Note: the PDK is modified. The flow below ran on ASAP7 with modified .lib files, in which the cells' delays, pin capacitances and power were randomly rescaled. The results are therefore not those of the original ASAP7. The other PDK files (.lef, .gds, wire RC) are unchanged.

### config.mk
export PLATFORM = asap7
export DESIGN_NAME = video_stream_rx
export DESIGN_NICKNAME = d
export VERILOG_FILES = /design/src/rtl/video_stream_rx_pkg.sv /design/src/rtl/video_sync_edge.sv /design/src/rtl/video_stream_rx.sv
export SDC_FILE = /design/constraint.sdc
export NUM_CORES = 1
export LEC_CHECK = 0
export BC_NLDM_LIB_FILES = /design/modified/asap7sc7p5t_AO_RVT_FF_nldm_211120.lib /design/modified/asap7sc7p5t_INVBUF_RVT_FF_nldm_220122.lib /design/modified/asap7sc7p5t_OA_RVT_FF_nldm_211120.lib /design/modified/asap7sc7p5t_SIMPLE_RVT_FF_nldm_211120.lib /design/modified/asap7sc7p5t_SEQ_RVT_FF_nldm_220123.lib
export BUFFER_PORTS_ARGS = -buffer_cell BUFx2_ASAP7_75t_R
export CORE_UTILIZATION = 62
export CORNER = BC
export CTS_CLUSTER_SIZE = 8
export DETAILED_ROUTE_END_ITERATION = 16
export PLACE_DENSITY = 0.92
export SKIP_CTS_REPAIR_TIMING = 1
export SLEW_MARGIN = 20
export SYNTH_ARGS = -nofsm -noshare
export SYNTH_HDL_FRONTEND = slang
export SYNTH_SLANG_ARGS = --single-unit
export TNS_END_PERCENT = 10
### constraint.sdc
# times in ps, capacitances in fF
create_clock -name clk -period 1100 [get_ports clk]
set_input_delay 165 -clock clk [delete_from_list [all_inputs] [get_ports clk]]
set_output_delay 165 -clock clk [all_outputs]
set_load 1 [all_outputs]
### src/rtl/video_stream_rx_pkg.sv
// Shared types and constants for the video_stream_rx receive path.
package video_stream_rx_pkg;

  typedef enum logic {
    S_IDLE  = 1'b0,
    S_FRAME = 1'b1
  } state_t;

  localparam int unsigned FRAME_CNT_W = 16;
  localparam int unsigned CNT_W_DEF   = 12;

endpackage

### src/rtl/video_sync_edge.sv
// Two-stage capture of the sync/enable lines with frame-start and line-end edge detect.
module video_sync_edge (
  input  logic clk,
  input  logic rst,
  input  logic de,
  input  logic vsync,
  input  logic hsync,
  output logic de_s1,
  output logic de_s2,
  output logic vsync_s1,
  output logic vsync_s2,
  output logic hsync_s1,
  output logic vs_rise,
  output logic de_fall
);

  always_ff @(posedge clk or posedge rst) begin
    if (rst) begin
      de_s1    <= 1'b0;
      de_s2    <= 1'b0;
      vsync_s1 <= 1'b0;
      vsync_s2 <= 1'b0;
      hsync_s1 <= 1'b0;
    end else begin
      de_s1    <= de;
      de_s2    <= de_s1;
      vsync_s1 <= vsync;
      vsync_s2 <= vsync_s1;
      hsync_s1 <= hsync;
    end
  end

  assign vs_rise = vsync_s1 & ~vsync_s2;
  assign de_fall = de_s2 & ~de_s1;

endmodule

### src/rtl/video_stream_rx.sv
// Parallel rgb/de/vsync receiver: framed pixel stream with SOF/EOL plus frame geometry check.
module video_stream_rx
  import video_stream_rx_pkg::*;
#(
  parameter int unsigned DATA_W   = 24,
  parameter int unsigned H_ACTIVE = 640,
  parameter int unsigned V_ACTIVE = 480,
  parameter int unsigned CNT_W    = CNT_W_DEF
) (
  input  logic                   clk,
  input  logic                   rst,
  input  logic [DATA_W-1:0]      rgb,
  input  logic                   de,
  input  logic                   vsync,
  input  logic                   hsync,
  output logic [DATA_W-1:0]      m_data,
  output logic                   m_valid,
  output logic                   m_sof,
  output logic                   m_eol,
  output logic [CNT_W-1:0]       meas_h,
  output logic [CNT_W-1:0]       meas_v,
  output logic                   meas_valid,
  output logic                   err_h,
  output logic                   err_v,
  output logic                   locked,
  output logic [FRAME_CNT_W-1:0] frame_cnt
);

  localparam logic [CNT_W-1:0] H_EXP   = CNT_W'(H_ACTIVE);
  localparam logic [CNT_W-1:0] V_EXP   = CNT_W'(V_ACTIVE);
  localparam logic [CNT_W-1:0] CNT_MAX = '1;

  state_t state, state_next;

  logic [DATA_W-1:0] rgb_s1;
  logic de_s1, de_s2, vsync_s1, vsync_s2, hsync_s1_unused, vs_rise, de_fall;

  logic             drop, sof_pend, h_err;
  logic [CNT_W-1:0] pix_cnt, line_cnt, last_len;

  logic             in_frame, fwd, line_end, close, h_bad, h_err_next, err_v_next;
  logic [CNT_W-1:0] line_cnt_next, last_len_next;

  video_sync_edge u_sync (
    .clk      (clk),
    .rst      (rst),
    .de       (de),
    .vsync    (vsync),
    .hsync    (hsync),
    .de_s1    (de_s1),
    .de_s2    (de_s2),
    .vsync_s1 (vsync_s1),
    .vsync_s2 (vsync_s2),
    .hsync_s1 (hsync_s1_unused),
    .vs_rise  (vs_rise),
    .de_fall  (de_fall)
  );

  always_ff @(posedge clk or posedge rst) begin
    if (rst) state <= S_IDLE;
    else     state <= state_next;
  end

  always_comb begin
    state_next = state;
    if (vs_rise) state_next = S_FRAME;
  end

  // A vsync edge inside a de burst ends the line at the stage-2 pixel; the
  // stage-1 pixel and the rest of that burst belong to no frame and are dropped.
  always_comb begin
    in_frame      = (state == S_FRAME);
    fwd           = de_s1 & (vs_rise ? ~de_s2 : (in_frame & ~drop));
    line_end      = in_frame & ~drop & (de_fall | (vs_rise & de_s1 & de_s2));
    close         = in_frame & vs_rise;
    h_bad         = (pix_cnt != H_EXP) | (pix_cnt == CNT_MAX);
    h_err_next    = h_err | (line_end & h_bad);
    line_cnt_next = (line_end && line_cnt != CNT_MAX) ? line_cnt + 1'b1 : line_cnt;
    last_len_next = line_end ? pix_cnt : last_len;
    err_v_next    = (line_cnt_next != V_EXP) | (line_cnt_next == CNT_MAX);
  end

  assign m_eol = m_valid & (~de_s1 | vs_rise);

  always_ff @(posedge clk or posedge rst) begin
    if (rst) begin
      rgb_s1     <= '0;
      m_data     <= '0;
      m_valid    <= 1'b0;
      m_sof      <= 1'b0;
      meas_valid <= 1'b0;
      drop       <= 1'b0;
      sof_pend   <= 1'b0;
      pix_cnt    <= '0;
      line_cnt   <= '0;
      last_len   <= '0;
      h_err      <= 1'b0;
      meas_h     <= '0;
      meas_v     <= '0;
      err_h      <= 1'b0;
      err_v      <= 1'b0;
      locked     <= 1'b0;
      frame_cnt  <= '0;
    end else begin
      rgb_s1     <= rgb;
      m_valid    <= fwd;
      m_sof      <= fwd & (sof_pend | vs_rise);
      meas_valid <= close;
      if (fwd) m_data <= rgb_s1;

      if (vs_rise) begin
        pix_cnt  <= fwd ? CNT_W'(1) : '0;
        line_cnt <= '0;
        last_len <= '0;
        h_err    <= 1'b0;
        drop     <= de_s1 & de_s2;
        sof_pend <= ~fwd;
      end else begin
        line_cnt <= line_cnt_next;
        last_len <= last_len_next;
        h_err    <= h_err_next;
        if (!de_s1) drop <= 1'b0;
        if (fwd) sof_pend <= 1'b0;
        if (line_end)                          pix_cnt <= '0;
        else if (fwd && pix_cnt != CNT_MAX)    pix_cnt <= pix_cnt + 1'b1;
      end

      // Close uses the post-line-accounting values so a line ending on the
      // same cycle as vsync is part of the frame being closed.
      if (close) begin
        meas_h    <= last_len_next;
        meas_v    <= line_cnt_next;
        err_h     <= h_err_next;
        err_v     <= err_v_next;
        locked    <= ~(h_err_next | err_v_next);
        frame_cnt <= frame_cnt + 1'b1;
      end
    end
  end

endmodule

### asap7_excerpts/config.mk
# Excerpt of asap7/config.mk
# A value set with ?= is a default, which the design's own settings replace.
export DONT_USE_CELLS          = *x1p*_ASAP7* *xp*_ASAP7*
export DONT_USE_CELLS          += SDF* ICG*
export MIN_ROUTING_LAYER       ?= M2
export MIN_CLK_ROUTING_LAYER   ?= M4
export MAX_ROUTING_LAYER       ?= M7
### asap7_excerpts/tech.lef
# Excerpt of asap7/lef/asap7_tech_1x_201209.lef
LAYER M1
  TYPE ROUTING ;
  DIRECTION VERTICAL ;
  PITCH 0.036 ;
  WIDTH 0.018 ;
END M1
LAYER M2
  TYPE ROUTING ;
  DIRECTION HORIZONTAL ;
  WIDTH 0.018 ;
  PITCH 0.045 0.036 ;
END M2
LAYER M3
  TYPE ROUTING ;
  DIRECTION VERTICAL ;
  PITCH 0.036 ;
  WIDTH 0.018 ;
END M3
LAYER M4
  TYPE ROUTING ;
  DIRECTION HORIZONTAL ;
  PITCH 0.048 ;
  WIDTH 0.024 ;
END M4
LAYER M5
  TYPE ROUTING ;
  DIRECTION VERTICAL ;
  PITCH 0.048 ;
  WIDTH 0.024 ;
END M5
LAYER M6
  TYPE ROUTING ;
  DIRECTION HORIZONTAL ;
  PITCH 0.064 ;
  WIDTH 0.032 ;
END M6
LAYER M7
  TYPE ROUTING ;
  DIRECTION VERTICAL ;
  PITCH 0.064 ;
  WIDTH 0.032 ;
  TYPE ROUTING ;
  DIRECTION VERTICAL ;
END M7
# Excerpt of asap7/lef/asap7sc7p5t_28_R_1x_220121a.lef
SITE asap7sc7p5t
  CLASS CORE ;
  SIZE 0.054 BY 0.270 ;
END asap7sc7p5t
### asap7_excerpts/setRC.tcl
# Excerpt of asap7/setRC.tcl
# kohm/um and fF/um, for estimates until the routed wires are extracted.
set_layer_rc -layer M2 -resistance 4.62311E-02 -capacitance 1.84542E-01
set_layer_rc -layer M3 -resistance 3.63251E-02 -capacitance 1.53955E-01
set_layer_rc -layer M4 -resistance 2.03083E-02 -capacitance 1.89434E-01
set_layer_rc -layer M5 -resistance 1.93005E-02 -capacitance 1.71593E-01
set_layer_rc -layer M6 -resistance 1.18619E-02 -capacitance 1.76146E-01
set_layer_rc -layer M7 -resistance 1.25311E-02 -capacitance 1.47030E-01
set_wire_rc -signal -resistance 3.23151E-02 -capacitance 1.73323E-01
set_wire_rc -clock -resistance 5.13971E-02 -capacitance 1.44549E-01
### asap7_excerpts/modified/cells.lib
/* modified .lib: these are not the original PDK's values */
/* Excerpt of the modified library that the flow read. It holds, for a selection of cell families,
   the type with the most instances after synthesis (run 1). Some cells of the worst setup path
   after synthesis (run 1) are included. Some of that path's arcs have their delay table, with only
   the index points near the path's slews and loads. The other tables are samples, cut to their
   first index points. All files have the units and conditions of the first. Other cells, attributes
   and tables are omitted. */
/* /design/modified/asap7sc7p5t_AO_RVT_FF_nldm_211120.lib (modified) */
library (asap7sc7p5t_AO_RVT_FF_nldm_211120) {
  delay_model : table_lookup;
  capacitive_load_unit (1,ff);
  leakage_power_unit : "1pW";
  time_unit : "1ps";
  voltage_unit : "1V";
  input_threshold_pct_fall : 50;
  input_threshold_pct_rise : 50;
  nom_voltage : 0.77;
  output_threshold_pct_fall : 50;
  output_threshold_pct_rise : 50;
  slew_lower_threshold_pct_fall : 10;
  slew_lower_threshold_pct_rise : 10;
  slew_upper_threshold_pct_fall : 90;
  slew_upper_threshold_pct_rise : 90;
  lu_table_template (delay_template_7x7_x1) {
    variable_1 : input_net_transition;
    variable_2 : total_output_net_capacitance;
  }
  cell (AO21x1_ASAP7_75t_R) {
    area : 0.08748;
    leakage_power () {
      value : 76.274;
    }
    pin (Y) {
      direction : output;
      function : "(A1 * A2) + (B)";
      max_capacitance : 46.08;
      timing () {
        related_pin : "A2";
        timing_sense : positive_unate;
        timing_type : combinational;
        cell_rise (delay_template_7x7_x1) {
          index_1 ("20, 40");
          index_2 ("0.72, 1.44");
          values ( \
            "19.132, 21.9193", \
            "22.3712, 25.1426" \
          );
        }
      }
    }
    pin (A1) {
      direction : input;
      capacitance : 0.508407;
    }
    pin (A2) {
      direction : input;
      capacitance : 0.520022;
    }
    pin (B) {
      direction : input;
      capacitance : 0.52026;
    }
  }
}
/* /design/modified/asap7sc7p5t_INVBUF_RVT_FF_nldm_220122.lib (modified) */
library (asap7sc7p5t_INVBUF_RVT_FF_nldm_211120) {
  lu_table_template (delay_template_7x7_x1) {
    variable_1 : input_net_transition;
    variable_2 : total_output_net_capacitance;
  }
  power_lut_template (power_template_7x7_x1) {
    variable_1 : input_transition_time;
    variable_2 : total_output_net_capacitance;
  }
  cell (BUFx2_ASAP7_75t_R) {
    area : 0.0729;
    leakage_power () {
      value : 40.0102;
    }
    pin (Y) {
      direction : output;
      function : "A";
      max_capacitance : 92.16;
      timing () {
        related_pin : "A";
        timing_sense : positive_unate;
        timing_type : combinational;
        cell_rise (delay_template_7x7_x1) {
          index_1 ("10, 20, 40");
          index_2 ("5.76, 11.52, 23.04");
          values ( \
            "19.7462, 27.1169, 41.6051", \
            "22.3187, 29.6884, 44.1868", \
            "25.9262, 33.3661, 47.8709" \
          );
        }
      }
    }
    pin (A) {
      direction : input;
      capacitance : 0.669369;
    }
  }
  cell (INVx1_ASAP7_75t_R) {
    area : 0.04374;
    leakage_power () {
      value : 25.7668;
    }
    pin (Y) {
      direction : output;
      function : "!A";
      max_capacitance : 46.08;
      internal_power () {
        related_pin : "A";
        rise_power (power_template_7x7_x1) {
          index_1 ("5, 10, 20");
          index_2 ("0.72, 1.44");
          values ( \
            "0.16392, 0.168822", \
            "0.157827, 0.160777", \
            "0.159955, 0.161108" \
          );
        }
      }
    }
    pin (A) {
      direction : input;
      capacitance : 0.635856;
    }
  }
  cell (INVx2_ASAP7_75t_R) {
    area : 0.05832;
    pin (Y) {
      direction : output;
      function : "!A";
      max_capacitance : 92.16;
      timing () {
        related_pin : "A";
        timing_sense : negative_unate;
        timing_type : combinational;
        cell_rise (delay_template_7x7_x1) {
          index_1 ("20, 40, 80");
          index_2 ("2.88, 5.76");
          values ( \
            "12.7271, 17.898", \
            "16.8947, 23.9109", \
            "22.7855, 32.1294" \
          );
        }
      }
    }
    pin (A) {
      direction : input;
      capacitance : 1.22802;
    }
  }
}
/* /design/modified/asap7sc7p5t_OA_RVT_FF_nldm_211120.lib (modified) */
library (asap7sc7p5t_OA_RVT_FF_nldm_211120) {
  lu_table_template (delay_template_7x7_x1) {
    variable_1 : input_net_transition;
    variable_2 : total_output_net_capacitance;
  }
  cell (OA21x2_ASAP7_75t_R) {
    area : 0.10206;
    leakage_power () {
      value : 78.1394;
    }
    pin (Y) {
      direction : output;
      function : "(A1 * B) + (A2 * B)";
      max_capacitance : 92.16;
      timing () {
        related_pin : "A1";
        timing_sense : positive_unate;
        timing_type : combinational;
        cell_rise (delay_template_7x7_x1) {
          index_1 ("5, 10, 20");
          index_2 ("1.44, 2.88, 5.76");
          values ( \
            "19.2517, 22.3666, 27.7022", \
            "21.0506, 24.1662, 29.4976", \
            "24.4996, 27.5831, 32.9036" \
          );
        }
      }
    }
    pin (A1) {
      direction : input;
      capacitance : 0.618357;
    }
    pin (A2) {
      direction : input;
      capacitance : 0.64849;
    }
    pin (B) {
      direction : input;
      capacitance : 0.636321;
    }
  }
}
/* /design/modified/asap7sc7p5t_SIMPLE_RVT_FF_nldm_211120.lib (modified) */
library (asap7sc7p5t_SIMPLE_RVT_FF_nldm_250407) {
  lu_table_template (delay_template_7x7) {
    variable_1 : input_net_transition;
    variable_2 : total_output_net_capacitance;
  }
  power_lut_template (power_template_7x7) {
    variable_1 : input_transition_time;
    variable_2 : total_output_net_capacitance;
  }
  cell (AND2x2_ASAP7_75t_R) {
    area : 0.08748;
    cell_leakage_power : 68.5421;
    leakage_power () {
      value : 68.5421;
    }
    pin (Y) {
      direction : output;
      function : "(A * B)";
      max_capacitance : 92.16;
      timing () {
        related_pin : "B";
        timing_sense : positive_unate;
        timing_type : combinational;
        cell_rise (delay_template_7x7) {
          index_1 ("20, 40, 80");
          index_2 ("1.44, 2.88");
          values ( \
            "20.5414, 23.2905", \
            "24.42, 27.2247", \
            "29.4657, 32.3217" \
          );
        }
      }
      internal_power () {
        related_pin : "B";
        rise_power (power_template_7x7) {
          index_1 ("5, 10, 20");
          index_2 ("1.44, 2.88");
          values ( \
            "0.900859, 0.930942", \
            "0.887238, 0.913533", \
            "0.870095, 0.886359" \
          );
        }
      }
    }
    pin (A) {
      direction : input;
      capacitance : 0.599459;
    }
    pin (B) {
      direction : input;
      capacitance : 0.611632;
    }
  }
  cell (NAND2x1_ASAP7_75t_R) {
    area : 0.08748;
    cell_leakage_power : 46.7346;
    leakage_power () {
      value : 46.7346;
    }
    pin (Y) {
      direction : output;
      function : "(!A) + (!B)";
      max_capacitance : 46.08;
      timing () {
        related_pin : "A";
        timing_sense : negative_unate;
        timing_type : combinational;
        cell_rise (delay_template_7x7) {
          index_1 ("5, 10, 20");
          index_2 ("0.72, 1.44");
          values ( \
            "9.30593, 11.7086", \
            "11.2728, 13.6898", \
            "14.7532, 17.6291" \
          );
        }
      }
    }
    pin (A) {
      direction : input;
      capacitance : 1.25162;
    }
    pin (B) {
      direction : input;
      capacitance : 1.25344;
    }
  }
  cell (NOR2x1_ASAP7_75t_R) {
    area : 0.08748;
    cell_leakage_power : 37.157;
    leakage_power () {
      value : 37.157;
    }
    pin (Y) {
      direction : output;
      function : "(!A * !B)";
      max_capacitance : 46.08;
      timing () {
        related_pin : "A";
        timing_sense : negative_unate;
        timing_type : combinational;
        cell_rise (delay_template_7x7) {
          index_1 ("5, 10");
          index_2 ("0.72, 1.44");
          values ( \
            "10.5026, 13.4267", \
            "12.3891, 15.4065" \
          );
        }
      }
    }
    pin (A) {
      direction : input;
      capacitance : 0.926024;
    }
    pin (B) {
      direction : input;
      capacitance : 0.938561;
    }
  }
  cell (OR3x1_ASAP7_75t_R) {
    area : 0.08748;
    cell_leakage_power : 34.9472;
    leakage_power () {
      value : 34.9472;
    }
    pin (Y) {
      direction : output;
      function : "(A) + (B) + (C)";
      max_capacitance : 46.08;
      timing () {
        related_pin : "A";
        timing_sense : positive_unate;
        timing_type : combinational;
        cell_rise (delay_template_7x7) {
          index_1 ("5, 10");
          index_2 ("0.72, 1.44");
          values ( \
            "9.88567, 11.9454", \
            "11.2783, 13.3406" \
          );
        }
      }
    }
    pin (A) {
      direction : input;
      capacitance : 0.594862;
    }
    pin (B) {
      direction : input;
      capacitance : 0.558;
    }
    pin (C) {
      direction : input;
      capacitance : 0.588104;
    }
  }
  cell (TIEHIx1_ASAP7_75t_R) {
    area : 0.04374;
    cell_leakage_power : 0.432423;
    leakage_power () {
      value : 0.432423;
    }
    pin (H) {
      direction : output;
      function : "1";
    }
  }
  cell (XNOR2x2_ASAP7_75t_R) {
    area : 0.16038;
    cell_leakage_power : 91.0754;
    leakage_power () {
      value : 91.0754;
    }
    pin (Y) {
      direction : output;
      function : "(A * B) + (!A * !B)";
      max_capacitance : 92.16;
      timing () {
        related_pin : "A";
        timing_sense : non_unate;
        timing_type : combinational;
        cell_rise (delay_template_7x7) {
          index_1 ("5, 10");
          index_2 ("1.44, 2.88");
          values ( \
            "22.3941, 24.8429", \
            "23.642, 26.0966" \
          );
        }
      }
    }
    pin (A) {
      direction : input;
      capacitance : 1.2554;
    }
    pin (B) {
      direction : input;
      capacitance : 1.17663;
    }
  }
}
/* /design/modified/asap7sc7p5t_SEQ_RVT_FF_nldm_220123.lib (modified) */
library (asap7sc7p5t_SEQ_RVT_FF_nldm_220123) {
  lu_table_template (delay_template_7x7) {
    variable_1 : input_net_transition;
    variable_2 : total_output_net_capacitance;
  }
  power_lut_template (passive_power_template_7x1) {
    variable_1 : input_transition_time;
  }
  cell (DFFASRHQNx1_ASAP7_75t_R) {
    area : 0.37908;
    leakage_power () {
      value : 118.216;
    }
    pin (QN) {
      direction : output;
      function : "IQN";
      max_capacitance : 46.08;
      timing () {
        related_pin : "CLK";
        timing_sense : non_unate;
        timing_type : rising_edge;
        cell_fall (delay_template_7x7) {
          index_1 ("5, 10, 20");
          index_2 ("2.88, 5.76, 11.52");
          values ( \
            "53.3025, 64.2845, 81.9953", \
            "55.0557, 66.0344, 83.7445", \
            "58.253, 69.2322, 86.9393" \
          );
        }
      }
    }
    pin (CLK) {
      direction : input;
      capacitance : 0.533341;
      internal_power () {
        when : "(!D * !RESETN * !SETN * !QN)";
        rise_power (passive_power_template_7x1) {
          index_1 ("5, 10");
          values ( \
            "0.618825, 0.609871" \
          );
        }
      }
    }
    pin (D) {
      direction : input;
      capacitance : 0.660835;
    }
    pin (RESETN) {
      direction : input;
      capacitance : 0.851084;
    }
    pin (SETN) {
      direction : input;
      capacitance : 1.23433;
    }
    ff (IQN,IQNN) {
      clear : "!SETN";
      clocked_on : "CLK";
      next_state : "!D";
      preset : "!RESETN";
    }
  }
}
# results with the modified .lib
### Cells and area after synthesis (run 1), for the excerpt's cell types

Cells by type
* DFFASRHQNx1: number 138, area of all instances 52.313 um2
* INVx1: number 92, area of all instances 4.024 um2
* AND2x2: number 62, area of all instances 5.424 um2
* OA21x2: number 37, area of all instances 3.776 um2
* NAND2x1: number 36, area of all instances 3.149 um2
* AO21x1: number 28, area of all instances 2.449 um2
* XNOR2x2: number 21, area of all instances 3.368 um2
* BUFx2: number 18, area of all instances 1.312 um2
* OR3x1: number 16, area of all instances 1.400 um2
* NOR2x1: number 13, area of all instances 1.137 um2
* INVx2: number 2, area of all instances 0.117 um2
* TIEHIx1: number 1, area of all instances 0.044 um2
* other types (21): number 78, area of all instances 9.419 um2
* all cells: number 542, area of all instances 87.932 um2

### Slew, load and delay along the worst setup path after synthesis (run 1)

OpenSTA, ideal clock, no wires.

* kind: register -> output
* launch clock arrival: 0.0 ps

Arcs
* DFFASRHQNx1: pins CLK->QN, transitions rise->fall, input slew 0.0 ps, fanout 5, load capacitance 3.48 fF, cell delay 53.8 ps
* INVx2: pins A->Y, transitions fall->rise, input slew 33.8 ps, fanout 6, load capacitance 5.53 fF, cell delay 21.6 ps
* AO21x1: pins A2->Y, transitions rise->rise, input slew 27.1 ps, fanout 2, load capacitance 1.27 fF, cell delay 22.4 ps
* BUFx2: pins A->Y, transitions rise->rise, input slew 13.9 ps, fanout 10, load capacitance 7.00 fF, cell delay 22.3 ps
* AND2x2: pins B->Y, transitions rise->rise, input slew 22.5 ps, fanout 1, load capacitance 1.00 fF, cell delay 20.2 ps

* arrival time: 140.3 ps
* required time: 935.0 ps
* slack: 794.7 ps

# results with the modified .lib
==> results of run 1 <==
-- worst max-delay path, stage by stage (launching register included) --
cell	delay (ps)
DFFASRHQNx1	61
INVx2	25
AO21x1	53
AND2x2	28
BUFx2	14
-- worst paths after layout --
kind | from | end | slack (ps) | cells after the start
max | u_sync.vsync_s1 | m_eol | 690 | 4
min | meas_v[4] | meas_v[4] | 46 | 1
max reg2reg | u_sync.vsync_s2 | meas_v[11] | 726 | 5
min reg2reg | meas_v[4] | meas_v[4] | 46 | 1
max in group asynchronous | rst | last_len[6] | 826 | 3
min in group asynchronous | rst | frame_cnt[14] | 137 | 2
-- sequential cells by signal (all words and copies together), names as in the netlist --
| register | count |
|---|---|
| locked | 1 |
| u_sync.de_s2 | 1 |
| last_len | 12 |
| h_err | 1 |
| rgb_s1 | 24 |
| m_valid | 1 |
| m_data | 24 |
| meas_h | 12 |
| drop | 1 |
| u_sync.vsync_s2 | 1 |
| err_v | 1 |
| err_h | 1 |
| sof_pend | 1 |
| in_frame | 1 |
| pix_cnt | 12 |
| u_sync.vsync_s1 | 1 |
| m_sof | 1 |
| meas_v | 12 |
| line_cnt | 12 |
| frame_cnt | 16 |
| u_sync.de_s1 | 1 |
| meas_valid | 1 |
-- cell usage in the layout (no fill, tap or decap), types with 16 or more instances in the layout --
| cell type | n |
|---|---|
| INVx1 | 93 |
| AO21x1 | 28 |
| TIEHIx1 | 138 |
| DFFASRHQNx1 | 138 |
| BUFx2 | 98 |
| OA21x2 | 37 |
| AND2x2 | 62 |
| XNOR2x2 | 21 |
| OR3x1 | 16 |
| NAND2x1 | 36 |
| BUFx10 | 16 |
-- power groups by stage --
stage	Clock (W)	Sequential [W]	Combinational (W)
after floorplan	0	0.000330	0.0000934
after global placement	0	0.000329	0.000123
after detailed placement	0	0.000329	0.000125
after CTS	0.000273	0.000324	0.000126
after global routing	0.000280	0.000325	0.000131
final	0.000273	0.000324	0.000126
-- cell type report --
class | instances | area, um^2
flip-flops and latches | 138 | 52.3
fillers | 575 | 30.2
multi-input cells | 290 | 30.0
repair buffers | 99 | 7.23
tie cells | 138 | 6.04
clock buffers | 25 | 5.06
inverters | 94 | 4.18
well taps | 86 | 2.51
clock inverters | 6 | 0.394
-- kinds of logic (layout without fill, tap and decap cells) --
logic type / Yosys count / count (layout) / share of synthesized area (%)
other: 1 / 138 / 0.0497
flip-flops: 138 / 138 / 59.5
AND/OR/NAND/NOR: 168 / 168 / 17.7
buffers and inverters: 113 / 224 / 6.33
XOR/XNOR: 29 / 29 / 5.31
AO/OA/AOI/OAI: 93 / 93 / 11.1
-- layer usage --
layer  wire (um)  up-vias
M7             0        -
M6             0        0
M5            60        0
M4           174       82
M3           782      412
M2           522     3109
M1             -     2038
-- per-stage QoR --
stage	utilization (%)	setup WS (ps)	hold WS, ps
finish	78.1	690	46.4
global route	78.1	682	47.0
CTS	78.1	691	46.2
detailed placement	74.2	731	46.0
global placement	74.2	737	44.8
floorplan	-	629	43.0
==> results.cfg, run 1 <==
[sta]
final_max_slew_viol_count = 0
worst_slew_pin_slew_ps = 231
slew_headroom_pct = 27.8
fin_tns_setup_ps = 0
finalSetupViolCount = 0
rsz0062_at_grt = false
max_freq_mhz = 2440
hold_viol_final = 0
fin_skew_ps = 6.04
finalCritPeriodShare_pct = 37.3
period_needed_ps = 410

[clocking]
clk_pin_slew_ps = 11
root_buffer = BUFx4
cts_tree = done
clock_latency_ps = 63
cts.htree.levels = 4
clock-sinks = 138
numCtsBuffers = 17
clk_path_buf_depth = 2

[min_path]
min_path_type = flop to flop

[final_layout]
finalInstanceArea_um2 = 108
final_cell_count_no_fill = 876
area_growth_pct = 22.5
drive_gt1_share_pct = 34.4
antenna_cells = 0
fin_nets = 807

[floorplanning]
initial_core_util_pct = 63.8
rows = 43
dieHeight_um = 13.9
die_w_um = 13.9
design.core.area_um2 = 138
dieArea_um2 = 193
ios = 100

[synth]
ys.flop_type = DFFASRHQNx1
synth_cells = 542
netlist_area_um2 = 87.9
async_flop_share_pct = 100
synth_seq_cells = 138
synthDistinctLibCells = 33
yosysMostFrequentCell = DFFASRHQNx1
netlist_top_cells_area = DFFASRHQNx1 59%, AND2x2 6.2%, INVx1 4.6%, OA21x2 4.3%, XNOR2x2 3.8%
ys_warn_count = 1
synthTopCellsByCount = 138 x DFFASRHQNx1, 92 x INVx1, 62 x AND2x2
synth_seq_area_share_pct = 59.5
netlist.area_leader.share_pct = 59.5
syn_area_per_cell_um2 = 0.162
synth_area_leader_cell = DFFASRHQNx1

[route]
first_iter_violations = 165
first_pass_iters = 4
detail-route-antenna-nets = 0
drc_errors = 0
routed_wl_mm = 1.54
route.detailed.wl_per_inst_um = 1.76
via_count = 5641
vias_per_cell = 6.44

[global_route]
grt_max_degree = 81
track_usage_pct = 10.0
m2_usage_pct = 22.2
grt_overflow_total = 0
grt_pass1_wl_mm = 2.51
grt_pass1_vias = 5243
grt_util_m3_pct = 20.1
grt_util_m4_pct = 3.82
busiest_layer = M2

[placement]
numPortBuffers = 98
dp_hpwl_mm = 1.08
gp_congestion = 0.633
place_area_um2 = 102
dpl.cell_count = 845

[power_and_ir_drop]
p_seq_share_pct = 44.9
p_leak_nw = 31.9
peakVddDrop_mv = 2.49
powerDensity_mw_per_mm2 = 6710
total_power_w = 0.000722
switching_share_pct = 19.0
p_clk_share_pct = 37.7
comb_power_share_pct = 17.4
internal_power_w = 0.000585
p_switching_w = 0.000137

[critical_path]
start_kind = flop
path_class = flop to output port
path_max_fanout = 11
crit_arrival_ps = 245
worstPathRequired_ps = 935
cp-end-kind = output port

[status]
status = finished clean

[job]
cap_viol_max_count = 0
No activity file was read; power rests on OpenSTA's default activity.
==> run 2: changes to the inputs <==
Settings changed: CORE_UTILIZATION 62 to 58, PLACE_DENSITY 0.92 to 0.87.
Clock period 1100 ps to 430 ps, I/O delays scaled along.
# results with the modified .lib
==> results.cfg, run 2 (synthesis results as in run 1) <==
[status]
status = finished clean

[critical_path]
slowest_stage = DFFASRHQNx1
cp_top_family = compound AO/OA/AOI/OAI gates
path_class = flop to flop
crit_arrival_ps = 353
path_max_fanout = 26
worstPathRequired_ps = 474
crit_path_max_incr_delay_ps = 60
cp-end-kind = flop
crit_chain = INVx2 > NAND2x2 > AO221x2 > OA21x2 > OA211x2 > AND5x1 > AO31x2
start_kind = flop
cp.buffers_inverters = 1

[placement]
dp_hpwl_mm = 1.08
numPortBuffers = 98
gp_congestion = 0.622

[sta]
final_max_slew_viol_count = 0
max_freq_mhz = 3230
period_needed_ps = 309
fin_skew_ps = 4.99
worst_slew_pin_slew_ps = 225
finalSetupViolCount = 0
hold_viol_final = 0
slew_headroom_pct = 29.8
rsz0062_at_grt = false
fin_tns_setup_ps = 0
finalCritPeriodShare_pct = 71.9

[power_and_ir_drop]
comb_power_share_pct = 17.8
p_leak_nw = 32.8
internal_power_w = 0.00148
switching_share_pct = 19.8
p_switching_w = 0.000367
peakVddDrop_mv = 6.01
p_seq_share_pct = 44.8
total_power_w = 0.00185
powerDensity_mw_per_mm2 = 16800
p_clk_share_pct = 37.4

[floorplanning]
die_w_um = 14.3
rows = 45
ios = 100
design.core.area_um2 = 149
dieArea_um2 = 205
initial_core_util_pct = 59.0
dieHeight_um = 14.3

[final_layout]
fin_nets = 837
regArea_um2 = 52.3
layout_common_cells = 138 x DFFASRHQNx1, 138 x TIEHIx1, 124 x BUFx2
antenna_cells = 0
area_growth_pct = 25.4
reg_top3 = m_data x24, rgb_s1 x24, frame_cnt x16
multi_input_area_um2 = 30.0
fillers = 644
drive_gt1_share_pct = 37.1

[global_route]
track_usage_pct = 9.54
grt_pass1_wl_mm = 2.53
grt_overflow_total = 0
grt_max_degree = 71
grt_pass1_vias = 5279

[clocking]
clk_path_buf_depth = 2
clk_pin_slew_ps = 12
root_buffer = BUFx4
numCtsBuffers = 17
cts.htree.levels = 4
cts_tree = done
clock_latency_ps = 63
clock-sinks = 138

[route]
via_count = 5718
wl_m2_um = 533
detail-route-antenna-nets = 0
routed_wl_mm = 1.61
wl_m4_um = 168
first_iter_violations = 210
wl_m3_um = 839
drc_errors = 0
highest_layer = M5
vias_per_cell = 6.28
route.detailed.wl_per_inst_um = 1.76
first_pass_iters = 4

[min_path]
min_path_type = input pin to flop

[job]
cap_viol_max_count = 0
[run 2: per-layer routing]
| layer | GRT usage [%] | vias to the layer above |
|---|---|---|
| M7 | 0 | - |
| M4 | 3.12 | 84 |
| M3 | 19.2 | 402 |
| M5 | 3.75 | 0 |
| M6 | 0 | 0 |
| M2 | 20.9 | 3132 |
| M1 | - | 2100 |
[run 2: power by group through the flow]
stage	registers (W)	logic, W	clock network, W
after global placement	0.000841	0.000317	0
after CTS	0.000829	0.000322	0.000694
after global routing	0.000831	0.000342	0.000710
after detailed placement	0.000843	0.000320	0
final	0.000829	0.000330	0.000691
after floorplan	0.000845	0.000239	0
[run 2: area by class of cell]
cell class	count	share of cell area (%)
Tie cell	138	5.48
Clock inverter	9	0.675
Clock buffer	23	4.35
Timing Repair Buffer	129	8.65
Inverter	94	3.80
Sequential cell	138	47.5
Tap cell	90	2.38
Multi-Input combinational cell	290	27.2
[run 2: path summary, 6_finish.rpt]
kind	from	to	slack, ps	depth (start not counted)
max	u_sync.vsync_s1	locked	121	7
min	rgb[4]	rgb_s1[4]	8	2
max reg2reg	u_sync.vsync_s1	locked	121	7
min reg2reg	meas_v[4]	meas_v[4]	45	1
max in group asynchronous	rst	last_len[0]	278	3
min in group asynchronous	rst	frame_cnt[10]	22	2
[run 2: per-stage QoR]
step | setup slack (ps) | cells | instance area (um^2) | utilization (%) | hold WS (ps)
6_report | 121 | 911 | 110 | 74.0 | 8.35
5_1_grt | 113 | 911 | 110 | 74.0 | 5.94
4_1_cts | 122 | 885 | 108 | 72.7 | -2.27
3_5_place_dp | 124 | 853 | 103 | 69.0 | 44.9
3_3_place_gp | 128 | 853 | 103 | 69.0 | 44.6
2_1_floorplan | 59.9 | 679 | 93.9 | - | 43.0
[run 2: worst register-to-register path, stage delays in order (launching register included)]
cell and delay [ps]:
DFFASRHQNx1 60, INVx2 22, NAND2x2 46, AO221x2 54, OA21x2 27, OA211x2 24
AND5x1 38, AO31x2 21
==> run 3: changes to the inputs <==
Settings changed: CORE_UTILIZATION 58 to 52, PLACE_DENSITY 0.87 to 0.83.
Clock period 430 ps to 280 ps, I/O delays scaled along.
# results with the modified .lib
==> results.cfg, run 3 (synthesis results as in run 1) <==
[sta]
hold_viol_final = 0
max_freq_mhz = 3610
worst_slew_pin_slew_ps = 96.0
period_needed_ps = 277
finalSetupViolCount = 0
finalCritPeriodShare_pct = 98.9
fin_tns_setup_ps = 0
slew_headroom_pct = 70.0
final_max_slew_viol_count = 0
rsz0062_at_grt = true
final.setup.worst_slack_ps = 3.09
fin_skew_ps = 3.92

[final_layout]
finalInstanceArea_um2 = 120
fillers = 665
area_growth_pct = 36.6
reg_top3 = m_data x24, rgb_s1 x24, frame_cnt x16
antenna_cells = 0
fin_nets = 931
final_common_cell = BUFx2
drive_gt1_share_pct = 43.8
layout_common_cells = 178 x BUFx2, 138 x DFFASRHQNx1, 138 x TIEHIx1
regArea_um2 = 52.3
multi_input_area_um2 = 30.2
final_util_pct = 73.0

[floorplanning]
ios = 100
dieHeight_um = 15.0
die_w_um = 15.0
design.core.area_um2 = 164
initial_core_util_pct = 53.5
rows = 47
dieArea_um2 = 225

[route]
vias_per_cell = 6.12
routed_wl_mm = 1.76
wl_m4_um = 167
via_count = 6175
drc_errors = 0
detail-route-antenna-nets = 0
route.detailed.wl_per_inst_um = 1.75
first_iter_violations = 108
wl_m2_um = 581
first_pass_iters = 4
wl_m3_um = 931

[clocking]
clock-sinks = 138
numCtsBuffers = 17
clock_latency_ps = 62
clk_path_buf_depth = 2
root_buffer = BUFx4
cts_tree = done
cts.htree.levels = 4
clk_pin_slew_ps = 12

[critical_path]
path_class = flop to flop
start_kind = flop
critPathMostFrequentCell = OR5x1
crit_chain = OR5x1 > OR5x1 > OA211x2 > NAND2x1 > NOR2x1 > XNOR2x2 > AND2x2
cp-end-kind = flop
worstPathRequired_ps = 325
path_max_fanout = 7
crit_path_max_incr_delay_ps = 51
slowest_stage = DFFASRHQNx1
crit_arrival_ps = 322

[power_and_ir_drop]
total_power_w = 0.00304
p_leak_nw = 36.7
peakVddDrop_mv = 8.72
powerDensity_mw_per_mm2 = 25300

[global_route]
grt_max_degree = 54
grt_overflow_total = 0
track_usage_pct = 8.99
grt_pass1_vias = 5448
grt_pass1_wl_mm = 2.62

[placement]
place_area_um2 = 106
dp_hpwl_mm = 1.18
gp_congestion = 0.601
dp_slack_ps = 2.76
numPortBuffers = 98

[job]
cap_viol_max_count = 0

[status]
status = finished clean

[min_path]
min_path_type = input pin to asynchronous set/reset pin
-- run 3: cell count changes in the layout (fill, tap and decap cells not counted), moves of 2 or more --
| cell | previous run | this run |
|---|---|---|
| CKINVDCx6p67 | 0 | 4 |
| INVx4 | 8 | 4 |
| BUFx24 | 1 | 4 |
| BUFx3 | 4 | 43 |
| BUFx2 | 124 | 178 |
| BUFx8 | 3 | 0 |
| BUFx12 | 2 | 0 |
-- run 3: cell type report --
cell class / count / area share, %
flip-flops and latches: 138 / 43.5
multi-input cells: 290 / 25.1
clock buffers: 21 / 4.26
tie cells: 138 / 5.02
clock inverters: 11 / 2.11
well taps: 94 / 2.28
inverters: 94 / 3.48
repair buffers: 223 / 14.2
-- run 3: worst max-delay path: cells and delay by family, from the launching register on --
family                    cells  cell delay, ps
and+or+nand+nor               5             136
DFF                           1              51
AOI/OAI and AO/OA             1              47
xor gates and xnor gates      1              26
-- run 3: path summary, 6_finish.rpt --
kind,slack [ps],end,start,cells after the start
hold reg to reg,45,meas_v[4],meas_v[4],1
setup reg to reg,3,pix_cnt[2],pix_cnt[3],7
max in group asynchronous,204,rgb_s1[6],rst,5
min in group clk,9,rgb_s1[5],rgb[5],4
setup / recovery,3,pix_cnt[2],pix_cnt[3],7
hold / removal,2,m_data[19],rst,4
-- run 3: metal layers --
layer | up-vias | GRT usage, % | share of wire, %
M3 | 397 | 18.4 | 53
M1 | 2288 | - | -
M6 | 0 | 0 | 0
M5 | 0 | 3.38 | 4.5
M2 | 3402 | 19.8 | 33
M7 | - | 0 | 0
M4 | 88 | 2.66 | 9.5
-- run 3: power by group --
group | internal (W) | switching, W
Clock | 0.000830 | 0.000375
Combinational | 0.000357 | 0.000213
Sequential | 0.00122 | 0.0000390
Total | 0.00241 | 0.000627
-- run 3: per-stage QoR --
| stage | instances | hold WS [ps] |
|---|---|---|
| after global placement | 895 | 41.3 |
| after detailed placement | 895 | 41.3 |
| final | 1009 | 2.40 |
| after CTS | 927 | -25.7 |
| after floorplan | 679 | 30.6 |
| after global routing | 1009 | 0.388 |
